[src/rtl/tomasulo_pkg.sv]
// Shared widths, tag encoding and CDB bundle
// for the Tomasulo write-back slice.
package tomasulo_pkg;

  localparam int TAG_W    = 3;
  localparam int DATA_W   = 16;
  localparam int ADDR_W   = 3;
  localparam int NUM_REGS = 8;

  localparam logic [TAG_W-1:0] TAG_NONE = '0;

  localparam int FU_ADD  = 0;
  localparam int FU_MUL  = 1;
  localparam int FU_LOAD = 2;

  typedef struct packed {
    logic              valid;
    logic [TAG_W-1:0]  tag;
    logic [DATA_W-1:0] data;
  } cdb_t;

endpackage

[src/rtl/cdb_writeback_rr_arbiter.sv]
// Combinational round-robin arbiter; search
// starts one past ptr and wraps.
module rr_arbiter #(
  parameter int N  = 3,
  parameter int PW = (N > 1) ? $clog2(N) : 1
) (
  input  logic [N-1:0]  req,
  input  logic [PW-1:0] ptr,
  output logic [N-1:0]  gnt,
  output logic [PW-1:0] idx
);

  always_comb begin
    int   j;
    logic found;
    gnt   = '0;
    idx   = '0;
    found = 1'b0;
    j     = 0;
    for (int i = 1; i <= N; i++) begin
      j = int'(ptr) + i;
      if (j >= N) j = j - N;
      if (j >= N) j = j - N;
      if (!found && req[j]) begin
        found  = 1'b1;
        gnt[j] = 1'b1;
        idx    = PW'(j);
      end
    end
  end

endmodule

[src/rtl/cdb_writeback.sv]
// CDB arbitration, register status (Qi) table and
// register bank write pulse for the Tomasulo core.
module cdb_writeback
  import tomasulo_pkg::*;
#(
  parameter int NUM_FU = 3,
  parameter int PW     = (NUM_FU > 1) ? $clog2(NUM_FU) : 1
) (
  input  logic                     clock,
  input  logic                     reset,
  input  logic [NUM_FU-1:0]        fu_valid,
  input  logic [NUM_FU*TAG_W-1:0]  fu_tag,
  input  logic [NUM_FU*DATA_W-1:0] fu_data,
  output logic [NUM_FU-1:0]        fu_ack,
  input  logic                     issue_valid,
  input  logic [ADDR_W-1:0]        issue_rd,
  input  logic [TAG_W-1:0]         issue_tag,
  output logic [8*TAG_W-1:0]       qi_flat,
  output logic [DATA_W-1:0]        data,
  output logic [ADDR_W-1:0]        address,
  output logic                     write,
  output logic                     cdb_valid,
  output logic [TAG_W-1:0]         cdb_tag,
  output logic [DATA_W-1:0]        cdb_data
);

  logic [PW-1:0]     rr_q, rr_d;
  logic [TAG_W-1:0]  qi_q [NUM_REGS];
  logic [TAG_W-1:0]  qi_d [NUM_REGS];
  cdb_t              cdb_q, cdb_d;
  logic              write_q, write_d;
  logic [ADDR_W-1:0] addr_q, addr_d;
  logic [DATA_W-1:0] data_q, data_d;

  logic [NUM_FU-1:0] gnt;
  logic [PW-1:0]     win_idx;
  logic              grant;
  logic [TAG_W-1:0]  win_tag;
  logic [DATA_W-1:0] win_data;
  logic              match;
  logic [ADDR_W-1:0] m_rd;

  rr_arbiter #(.N(NUM_FU), .PW(PW)) u_arb (
    .req (fu_valid),
    .ptr (rr_q),
    .gnt (gnt),
    .idx (win_idx)
  );

  assign grant  = |gnt;
  assign fu_ack = gnt;

  always_comb begin
    win_tag  = '0;
    win_data = '0;
    for (int i = 0; i < NUM_FU; i++) begin
      if (gnt[i]) begin
        win_tag  = fu_tag[i*TAG_W +: TAG_W];
        win_data = fu_data[i*DATA_W +: DATA_W];
      end
    end
  end

  // Tag 0 would alias every ready register, so it never matches.
  always_comb begin
    match = 1'b0;
    m_rd  = '0;
    for (int r = 1; r < NUM_REGS; r++) begin
      if (win_tag != TAG_NONE && qi_q[r] == win_tag) begin
        match = 1'b1;
        m_rd  = ADDR_W'(r);
      end
    end
  end

  always_comb begin
    rr_d       = rr_q;
    qi_d       = qi_q;
    cdb_d      = cdb_q;
    cdb_d.valid = 1'b0;
    write_d    = 1'b0;
    addr_d     = '0;
    data_d     = data_q;
    if (grant) begin
      cdb_d.valid = 1'b1;
      cdb_d.tag   = win_tag;
      cdb_d.data  = win_data;
      rr_d        = win_idx;
      if (match) begin
        write_d    = 1'b1;
        addr_d     = m_rd;
        data_d     = win_data;
        qi_d[m_rd] = TAG_NONE;
      end
    end
    // A rename in the same cycle overrides the clear.
    if (issue_valid && issue_rd != '0)
      qi_d[issue_rd] = issue_tag;
    qi_d[0] = TAG_NONE;
  end

  always_ff @(posedge clock or posedge reset) begin
    if (reset) begin
      rr_q    <= PW'(NUM_FU - 1);
      cdb_q   <= '0;
      write_q <= 1'b0;
      addr_q  <= '0;
      data_q  <= '0;
      for (int r = 0; r < NUM_REGS; r++)
        qi_q[r] <= TAG_NONE;
    end else begin
      rr_q    <= rr_d;
      cdb_q   <= cdb_d;
      write_q <= write_d;
      addr_q  <= addr_d;
      data_q  <= data_d;
      for (int r = 0; r < NUM_REGS; r++)
        qi_q[r] <= qi_d[r];
    end
  end

  for (genvar r = 0; r < NUM_REGS; r++) begin : g_qi
    assign qi_flat[r*TAG_W +: TAG_W] = qi_q[r];
  end

  assign cdb_valid = cdb_q.valid;
  assign cdb_tag   = cdb_q.tag;
  assign cdb_data  = cdb_q.data;
  assign write     = write_q;
  assign address   = addr_q;
  assign data      = data_q;

endmodule

[config.mk]
export PLATFORM = asap7
export DESIGN_NAME = cdb_writeback
export DESIGN_NICKNAME = d
export VERILOG_FILES = /design/src/rtl/tomasulo_pkg.sv /design/src/rtl/cdb_writeback_rr_arbiter.sv /design/src/rtl/cdb_writeback.sv
export SDC_FILE = /design/constraint.sdc
export NUM_CORES = 1
export LEC_CHECK = 0
export BUFFER_PORTS_ARGS = -buffer_cell BUFx2_ASAP7_75t_R
export CORE_ASPECT_RATIO = 1.4
export CORE_MARGIN = 1
export CORE_UTILIZATION = 50
export CORNER = BC
export CTS_BUF_LIST = BUFx4_ASAP7_75t_R BUFx8_ASAP7_75t_R
export DETAILED_ROUTE_END_ITERATION = 12
export PLACE_DENSITY = 0.79
export SLEW_MARGIN = 20
export SYNTH_ARGS = -nofsm -noshare
export SYNTH_HDL_FRONTEND = slang
export SYNTH_SLANG_ARGS = --single-unit
[constraint.sdc]
# times in ps, capacitances in fF
create_clock -name clock -period 700 [get_ports clock]
set_input_delay 140 -clock clock [delete_from_list [all_inputs] [get_ports clock]]
set_output_delay 140 -clock clock [all_outputs]
set_load 2 [all_outputs]
# Word-level counts from Yosys, hierarchy flattened
# Cells that the tools add are included.
# Widths: inputs -> output; s select.
# op_classes
bitwise,6
n_reduce_logical,21
n_mux,62
order_cmp,16
n_eq_ne,7
add_sub_neg,9
# ops
op,n
$ge 32x3->1 const B,6
$mux 32,6
$sub 32x3->32 const B,6
$ge 32x1->1 const B,3
$lt 32x4->1 const B,3
$mux 16,3
$mux 24,2
$mux 3,16
$and 21x24->24,1
$bwmux 24,1
$not 24->24,1
$eq 3x3->1,7
$mux 1,21
$mux 21,1
$mux 20,1
$demux 3 s3,2
$logic_and 1x1->1,15
$ge 4x4->1 const B,2
$lt 4x1->1 const B,2
$not 3->4,2
$add 2x2->3 const B,2
$bmux 1 s2,3
$demux 1 s2,3
$mux 2,3
6 further kinds,9
# totals
regBits,63
in_bits,69
wordCells,135
out_inout_bits,67

# Longest topological paths before layout
# Gate-level depths: netlist of the first run.
# depth
depth_word,38
depth_mapped,13
depth_no_buf,9

# Hierarchy
# Synthesis of the first run repeated with hierarchy kept, for this count alone.
# hier_totals
cells_unflattened,410
hier_area_um2,56.614
# modules_own_cells
module,cells_each,n_inst,area_each_um2
cdb_writeback,396,1,55.346
rr_arbiter,14,1,1.268

# Worst setup path after synthesis of the first run
# No wires, ideal clock.
# synth_path
kind,in2reg
start,in fu_valid[2]
end,reg data_q[15] (netlist: data[15])
cell_stages,12
path_buffers,3
t_arrival_ps,390.0
required_ps,685.3
path_slack_ps,295.4
path_cell_list,NOR2x1 > OR3x1 > OA211x2 > BUFx6f > AO222x2 > BUFx6f > AND2x2 > OR4x2 > NAND2x2 > BUFx2 > OR4x1 > OA21x2
# synth_via
elab_chain_len,23
elab_cells_between_ends,50
classes_between,eq/ne (7); mux (27); bitwise (2); reduce/logical (14)
# synth_rtl
item,line_no,text
from (decl),cdb_writeback.sv:11,"input logic [NUM_FU-1:0] fu_valid,"
$bmux 1 s2,cdb_writeback_rr_arbiter.sv:24,if (!found && req[j]) begin
$mux 1 (not written as such) (2 in series),cdb_writeback_rr_arbiter.sv:24,
$mux 1,cdb_writeback_rr_arbiter.sv:24,
$logic_not 1->1,cdb_writeback_rr_arbiter.sv:24,
$logic_and 1x1->1,cdb_writeback_rr_arbiter.sv:24,
$mux 1,cdb_writeback_rr_arbiter.sv:24,
$logic_not 1->1,cdb_writeback_rr_arbiter.sv:24,
$logic_and 1x1->1,cdb_writeback_rr_arbiter.sv:24,
$mux 3 (*),cdb_writeback_rr_arbiter.sv:24,
$mux 3 (3 in series),cdb_writeback.sv:57,if (gnt[i]) begin
$eq 3x3->1 or $reduce_bool 3->1 (tied branches),cdb_writeback.sv:69,if (win_tag != TAG_NONE && qi_q[r] == win_tag) begin
$logic_and 1x1->1,cdb_writeback.sv:69,
$mux 1 (7 in series),cdb_writeback.sv:69,
$reduce_and 2->1 (no line),n/a,
to (signal assigned),cdb_writeback.sv:116,data_q <= data_d;
to (decl),cdb_writeback.sv:33,"logic [DATA_W-1:0] data_q, data_d;"
# Mark *: on every way between the ends. The rest lies on a longest branch, timed or not. The select of a mux whose other input is x is not followed.
# A chain may end at the register's enable or synchronous reset.

# Final worst setup path of the first run
# layout_path
start,in fu_valid[2]
end,reg data_q[4] (netlist: data[4])
# Same word-level chain as after synthesis.

==> impl_metrics.toml, run 1 <==
[worst_setup_path]
crit_required_ps = 732
crit_fanout = 23
cp-startpoint = "fu_valid[2]"
crit_path_end_kind = "register"
rrSetupSlack_ps = 307
timing.rr.start = "rr_q[1]"
worst_r2r_path_depth = 9
timing.rr.end = "data[5]"
arrival_ps = 481
crit_end = "data[4]"
critical_path_class = "input pin to register"
start_kind = "input pin"

[sta]
fin_crit_sh_pct = 64.0
relSlewSlack_pct = 26.2
skew_ps = 2.48
final.min_clock_period_ps = 448
setup_viol_count_final = 0
finalMaxSlewViolations = 0
hold_viol = 0
worstMarginPinSlew_ps = 236
rsz0062_at_grt = "false"
setup_slack_ps = 252
tns_ps = 0
fmax_mhz = 2230

[floorplan]
die-area_um2 = 153
rows = 45
io_pins = 136
die_w_um = 10.7
start_util_pct = 50.7
die_h_um = 14.2
coreArea_um2 = 106

[routing]
viasPerCell = 6.63
first_pass_iters = 3
postRouteAntennaNets = 0
drt-total-wl_mm = 1.28
vias = 4301
drtIter0Drc = 101
post-route-drc-count = 0
wl_per_cell_um = 1.97

[logic_synthesis]
synth_common_cells = "INVx1, DFFASRHQNx1, AO21x1"
ys_types = 32
synthTopCellsByArea = "DFFASRHQNx1, AO222x2, INVx1, OA21x2, AO21x1"
postSynthAreaPerCell_um2 = 0.144
synth.cell_area_um2 = 53.6
ys.warnings.count = 1
ys.flop_type = "DFFASRHQNx1"
async_reset_ff_share_pct = 100
yosys_register_bits = 63
yosys.area.top_type = "DFFASRHQNx1"
synth_cells = 373
yosysSeqAreaShare_pct = 44.6
synth_top_area_share_pct = 44.6
yosysMostFrequentCell = "INVx1"

[cells_and_area]
diodes = 0
syn_to_final_growth_pct = 26.4
nets = 623
layout-drive-gt1-share_pct = 43.1

[clock_network]
post_cts_resized = 0
htree_num_levels = 3
cts_tree = "built"
postCtsHoldBufs = 0
cts_buffers = 9
clockRootBuffer = "BUFx4"
clk_pin_slew_ps = 17
clock_sinks = 63
postCtsSetupBuffers = 0
clk_path_buf_depth = 2
clkLatencyLatePin_ps = 46

[grt]
grt_max_degree = 64
grt-ovfl-total = 0
grt_pass1_vias = 4298
grt_pass1_wl_mm = 2.00
grt_usage_pct = 10.5

[power_and_ir_drop]
p_leak_nw = 31.5
p_per_area_nw_per_um2 = 12200
switchingPower_uw = 331
swShare_pct = 40.1
combPwrFrac_pct = 59.2
vdd_drop_max_v = 0.00322
seq_power_share_pct = 28.9
p_int_uw = 495
clkPwrFrac_pct = 11.9

[worst_hold_path]
hold_class = "register to register"

[status]
outcome = "finished clean"

[job]
drv_cap = 0

[placement]
gp_congestion = 0.566
dp.final_hpwl_um = 972
dp_slack_ps = 209
port_buffers = 132
power groups by stage:
stage | logic (mW) | registers, mW | clock network, mW
final | 0.489 | 0.239 | 0.0985
after global routing | 0.511 | 0.242 | 0.103
after CTS | 0.490 | 0.239 | 0.0990
after detailed placement | 0.488 | 0.243 | 0
after global placement | 0.481 | 0.241 | 0
after floorplan | 0.428 | 0.231 | 0
layout by cell type (no fill, tap or decap), types with 2 or more instances in the layout:
cell,instances
AO22x2,3
AOI21x1,3
OA22x2,6
AND4x1,8
BUFx2,132
AO21x1,27
AO22x1,16
BUFx4,9
TIELOx1,3
OA21x2,26
AND3x1,4
OR3x1,3
OAI22x1,5
AND2x2,20
OR4x1,22
INVx1,73
OA211x2,2
NAND2x1,9
OR4x2,2
INVx4,4
AO222x2,19
NOR2x1,11
XNOR2x2,11
OAI21x1,6
TIEHIx1,63
DFFASRHQNx1,63
worst min-delay path by stage:
stage                      startpoint           to  slack (ps)  depth (start not counted)
after detailed placement  cdb_data[3]  cdb_data[3]          48                          2
after CTS                 cdb_data[3]  cdb_data[3]          48                          2
after global routing      cdb_data[9]  cdb_data[9]          50                          2
after global placement    cdb_data[6]  cdb_data[6]          48                          2
final                     cdb_data[3]  cdb_data[3]          48                          2
after floorplan            cdb_tag[1]   cdb_tag[1]          53                          2
flip-flops by register name, summed over array words and instances (netlist names):
| register | flops |
|---|---|
| address | 3 |
| cdb_data | 16 |
| cdb_tag | 3 |
| cdb_valid | 1 |
| data | 16 |
| qi_flat | 21 |
| rr_q | 2 |
| write | 1 |
per-layer routing:
layer	vias up	routed length [um]	track usage [%]
M1	1596	-	-
M3	329	645	21.9
M5	0	69	4.00
M6	0	0	0
M7	-	0	0
M4	75	178	6.05
M2	2301	383	19.6
per-stage QoR:
stage,util [%],cell area [um2],std cells,hold WS (ps),power (mW)
floorplan,-,56.4,437,52.6,0.659
global placement,62.5,66.0,633,47.8,0.722
detailed placement,62.5,66.0,633,47.7,0.731
CTS,64.1,67.7,649,48.3,0.828
global route,64.1,67.7,649,49.6,0.855
finish,64.1,67.7,649,48.1,0.826
worst max-delay path, cell delays in order:
cell and delay, ps:
BUFx2 13, NOR2x1 10, OR3x1 21, OA211x2 45
AO222x2 68, OA22x2 30, AND4x2 19, OR4x2 55
NOR3x2 35, OA21x2 27
logic make-up (layout without fill, tap and decap cells):
logic type	Yosys count	in the layout	share of synthesized area (%)
compound gates	114	114	26.0
xor+xnor	11	11	3.29
buf+inv	100	222	10.8
flops	63	63	44.6
other cells	2	66	0.163
simple gates	83	83	15.1
layout make-up:
class	count	area, um2
Fill cell	574	38.0
Sequential cell	63	23.9
Multi-Input combinational cell	208	23.8
Timing Repair Buffer	132	9.62
Inverter	74	3.25
Tie cell	66	2.89
Tap cell	90	2.62
Clock buffer	10	1.09
Clock inverter	6	0.525
No activity file was read; power rests on OpenSTA's default activity.
==> run 2: changes to the inputs <==
CORE_UTILIZATION = 48   (was 50)
clock period = 400 ps   (was 700 ps; I/O delays follow)
==> impl_metrics.toml, run 2 (synthesized netlist as in run 1, its figures left out) <==
[routing]
wl_per_cell_um = 1.95
postRouteAntennaNets = 0
first_pass_iters = 4
drtIter0Drc = 123
vias = 4292
viasPerCell = 6.53
post-route-drc-count = 0
drt-total-wl_mm = 1.28

[status]
outcome = "finished clean"

[sta]
finalMaxSlewViolations = 0
fmax_mhz = 2840
fin_crit_sh_pct = 88.1
skew_ps = 3.14
hold_viol = 0
relSlewSlack_pct = 68.1
worstMarginPinSlew_ps = 102
rsz0062_at_grt = "false"
final.min_clock_period_ps = 353
setup_viol_count_final = 0
tns_ps = 0

[worst_setup_path]
max_stage_delay_ps = 50
crit_chain = "INVx1 > OR3x1 > OA211x2 > AO222x2 > BUFx3 > OA21x2 > OR4x1 > NAND2x2 > NOR3x2 > OA21x2"
timing.rr.start = "rr_q[1]"
start_kind = "register"
crit_path_end_kind = "register"
worst_r2r_path_depth = 10
critPathBufInv = 2
rrSetupSlack_ps = 47
timing.rr.end = "data[15]"
arrival_ps = 393
crit_fanout = 18
critical_path_class = "register to register"
crit_required_ps = 441
path_delay_family = "compound AO/OA/AOI/OAI gates"
cpMaxStageDelayCell = "AO222x2"
cp_common_cell = "OA21x2"

[grt]
grtUsagem2_pct = 18.2
grt_usage_pct = 9.87
grt_busiest_layer = "M3"
use_m3_pct = 20.9
grt_pass1_vias = 4195
grt-ovfl-total = 0
grt_pass1_wl_mm = 1.99
m4_usage_pct = 5.20
grt_max_degree = 37

[floorplan]
rows = 45
die_w_um = 10.9
die_h_um = 14.5
die-area_um2 = 158
io_pins = 136
coreArea_um2 = 108
start_util_pct = 49.8

[cells_and_area]
nets = 632
largest_reg_flops = 21
diodes = 0
layout-drive-gt1-share_pct = 43.9
final_util_pct = 63.5
syn_to_final_growth_pct = 27.5
final_common_cell = "BUFx2"
final_cell_mix = "BUFx2, INVx1, DFFASRHQNx1, TIEHIx1, AO21x1"
fill_cells = 616

[worst_hold_path]
hold_class = "input pin to asynchronous set/reset pin"

[clock_network]
clk_path_buf_depth = 2
post_cts_resized = 0
clkLatencyLatePin_ps = 46
cts_tree = "built"
cts_buffers = 9
clock_sinks = 63
postCtsSetupBuffers = 0
htree_num_levels = 3
postCtsHoldBufs = 0
clockRootBuffer = "BUFx4"
clk_pin_slew_ps = 16

[placement]
dp.final_hpwl_mm = 1.04
port_buffers = 132
gp_congestion = 0.582

[job]
drv_cap = 0

[power_and_ir_drop]
p_leak_nw = 31.9
vdd_drop_max_v = 0.00518
p_per_area_nw_per_um2 = 21100
## run 2: changes by cell type in the layout (fill, tap and decap cells not counted), sizes merged
cell	before	now
INV	80	78
BUF	142	152
## run 2: per-stage QoR
stage / hold slack (ps) / cells / area (um2) / total power, mW / setup WS, ps
finish: 47.8 / 657 / 68.3 / 1.44 / 47.4
global route: 49.2 / 657 / 68.3 / 1.49 / 36.8
CTS: 48.2 / 657 / 68.3 / 1.44 / 52.8
floorplan: 52.6 / 437 / 56.4 / 1.15 / 55.4
global placement: 47.8 / 642 / 66.8 / 1.27 / 13.3
detailed placement: 47.7 / 642 / 66.8 / 1.29 / 10.0
## run 2: final cells by class
class                   instances  area, um2  share of cell area (%)
multi-input cells             208       23.8                    34.8
clock inverters                 4      0.262                   0.384
inverters                      74       3.25                    4.76
flip-flops and latches         63       23.9                    35.0
clock buffers                  11       1.20                    1.75
repair buffers                141       10.4                    15.2
well taps                      90       2.62                    3.84
tie cells                      66       2.89                    4.23
## run 2: power by group
| part | internal [mW] | total, mW | switching [mW] |
|---|---|---|---|
| Combinational | 0.446 | 0.862 | 0.416 |
| Clock | 0.0744 | 0.158 | 0.0839 |
| Sequential | 0.353 | 0.418 | 0.0647 |
| Total | 0.873 | 1.44 | 0.565 |
## run 2: worst max-delay path by stage
stage / endpoint / slack (ps) / start / cells after the start
3_5_place_dp: data[15] / 10 / fu_valid[2] / 11
4_1_cts: data[15] / 53 / rr_q[1] / 10
3_3_place_gp: data[15] / 13 / fu_valid[0] / 11
5_1_grt: data[15] / 37 / rr_q[1] / 10
2_1_floorplan: data[15] / 55 / fu_valid[2] / 12
6_report: data[15] / 47 / rr_q[1] / 10
## run 2: layer usage
| metal | up-vias | wire (um) |
|---|---|---|
| M5 | 2 | 58 |
| M3 | 313 | 659 |
| M6 | 0 | 0 |
| M2 | 2284 | 395 |
| M1 | 1614 | - |
| M7 | - | 0 |
| M4 | 79 | 166 |
## run 2: worst reg2reg max path: cells and delay by family (launching register included)
family | cells | stage delay (ps)
buffers and inverters | 2 | 45
AO/OA/AOI/OAI | 4 | 127
flip-flops | 1 | 49
AND/OR/NAND/NOR | 4 | 126
==> run 3: changes to the inputs <==
BUFFER_PORTS_ARGS = -buffer_cell BUFx4_ASAP7_75t_R   (was -buffer_cell BUFx2_ASAP7_75t_R)
CELL_PAD_IN_SITES_DETAIL_PLACEMENT = 1   (was unset)
CELL_PAD_IN_SITES_GLOBAL_PLACEMENT = 1   (was unset)
CORE_UTILIZATION = 38   (was 48)
GPL_ROUTABILITY_DRIVEN = 0   (was unset)
PLACE_DENSITY = unset   (was 0.79)
PLACE_DENSITY_LB_ADDON = 0.1   (was unset)
==> impl_metrics.toml, run 3 (synthesized netlist as in run 1, its figures left out) <==
[status]
outcome = "finished clean"

[power_and_ir_drop]
swShare_pct = 37.7
p_int_uw = 951
combPwrFrac_pct = 61.6
vdd_drop_max_v = 0.00520
switchingPower_uw = 577
seq_power_share_pct = 27.4
p_leak_nw = 36.3
clkPwrFrac_pct = 11.0
p_per_area_nw_per_um2 = 21000

[routing]
first_pass_iters = 4
postRouteAntennaNets = 0
drtIter0Drc = 97
post-route-drc-count = 0
vias = 4310
wl_per_cell_um = 2.17
viasPerCell = 6.42
drt-total-wl_mm = 1.45

[sta]
fin_crit_sh_pct = 89.0
setup_viol_count_final = 0
rsz0062_at_grt = "false"
relSlewSlack_pct = 50.2
final.min_clock_period_ps = 356
worstMarginPinSlew_ps = 159
tns_ps = 0
hold_viol = 0
finalMaxSlewViolations = 0
fmax_mhz = 2810
skew_ps = 3.08

[clock_network]
postCtsSetupBuffers = 0
htree_num_levels = 3
clkLatencyLatePin_ps = 46
post_cts_resized = 0
clockRootBuffer = "BUFx4"
clk_path_buf_depth = 2
cts_tree = "built"
clk_pin_slew_ps = 16
clock_sinks = 63
cts_buffers = 9
postCtsHoldBufs = 0

[cells_and_area]
largest_reg_flops = 21
fill_cells = 984
nets = 633
final_cell_mix = "BUFx4, INVx1, DFFASRHQNx1, TIEHIx1, AO21x1"
diodes = 0
layout-drive-gt1-share_pct = 44.1
final_cell_area_um2 = 72.7
final_common_cell = "BUFx4"
syn_to_final_growth_pct = 35.8

[worst_setup_path]
start_kind = "register"
cp-startpoint = "rr_q[1]"
crit_fanout = 18
timing.rr.start = "rr_q[1]"
path_delay_family = "simple AND/OR/NAND/NOR gates"
crit_path_end_kind = "register"
cpMaxStageDelayCell = "AO222x2"
crit_required_ps = 442
max_stage_delay_ps = 51
critPathBufInv = 2
critical_path_class = "register to register"
cp_common_cell = "OA21x2"
crit_chain = "INVx1 > OR3x1 > OA211x2 > AO222x2 > BUFx6f > OA21x2 > OR4x2 > NAND2x2 > NOR3x2 > OA21x2"
arrival_ps = 399

[floorplan]
start_util_pct = 38.9
coreArea_um2 = 138
io_pins = 136
die_w_um = 12.0
die-area_um2 = 193
rows = 51
die_h_um = 16.0

[job]
drv_cap = 0

[grt]
use_m3_pct = 20.5
grt_max_degree = 45
grt-ovfl-total = 0
grt_pass1_wl_mm = 2.27
grt_usage_pct = 9.19
m4_usage_pct = 4.27
grt_busiest_layer = "M3"
grt_pass1_vias = 4452
grtUsagem2_pct = 16.8

[placement]
port_buffers = 132
dp.final_hpwl_mm = 1.16
place_area_um2 = 71.2

[worst_hold_path]
worstHoldStart = "cdb_data[15]"
hold_class = "register to register"
[run 3: cell types whose count changed in the layout (fill, tap and decap cells not counted)]
cell | before | now
BUFx2 | 132 | 0
INVx3 | 0 | 1
BUFx6f | 0 | 1
INVx4 | 1 | 0
BUFx4 | 10 | 143
[run 3: final timing paths]
path	depth (start not counted)	slack (ps)	endpoint
min	2	48	cdb_data[15]
min reg2reg	2	48	cdb_data[15]
min in group asynchronous	2	64	qi_flat[9]
max reg2reg	10	44	data[15]
max in group asynchronous	2	265	rr_q[1]
max	10	44	data[15]
[run 3: area by class of cell]
| cell class | count | area [um2] | area share (%) |
|---|---|---|---|
| Sequential cell | 63 | 23.9 | 32.8 |
| Multi-Input combinational cell | 208 | 23.8 | 32.7 |
| Timing Repair Buffer | 142 | 14.4 | 19.8 |
| Inverter | 74 | 3.25 | 4.47 |
| Tap cell | 102 | 2.97 | 4.09 |
| Tie cell | 66 | 2.89 | 3.97 |
| Clock buffer | 12 | 1.30 | 1.78 |
| Clock inverter | 4 | 0.248 | 0.341 |
[run 3: through the flow]
step                power (mW)  utilization [%]  instances  hold WS (ps)  worst slack [ps]
finish                    1.53             52.9        671          48.0              43.8
global route              1.58             52.9        671          49.9              35.8
CTS                       1.54             52.9        671          48.4              45.8
detailed placement        1.37             51.7        655          47.6             0.922
global placement          1.36             51.7        655          47.8              6.50
floorplan                 1.15                -        437          52.6              55.4
[run 3: power groups by stage]
stage | Sequential, mW | Clock (mW) | Combinational (mW)
final | 0.419 | 0.168 | 0.941
after global routing | 0.424 | 0.176 | 0.985
after CTS | 0.419 | 0.170 | 0.948
after detailed placement | 0.425 | 0 | 0.946
after global placement | 0.424 | 0 | 0.936
after floorplan | 0.405 | 0 | 0.749
[run 3: worst reg2reg max path: stages (launching register included)]
cell         delay, ps
DFFASRHQNx1         50
INVx1               14
OR3x1               21
OA211x2             30
AO222x2             52
BUFx6f              29
OA21x2              19
OR4x2               38
NAND2x2             29
NOR3x2              44
OA21x2              27
[run 3: layer usage]
metal	vias to the layer above	part of all wire, %	wire length [um]
M1	1616	-	-
M2	2386	32	470
M3	225	54	788
M4	83	8.8	128
M5	0	4.5	66
M6	0	0	0
M7	-	0	0
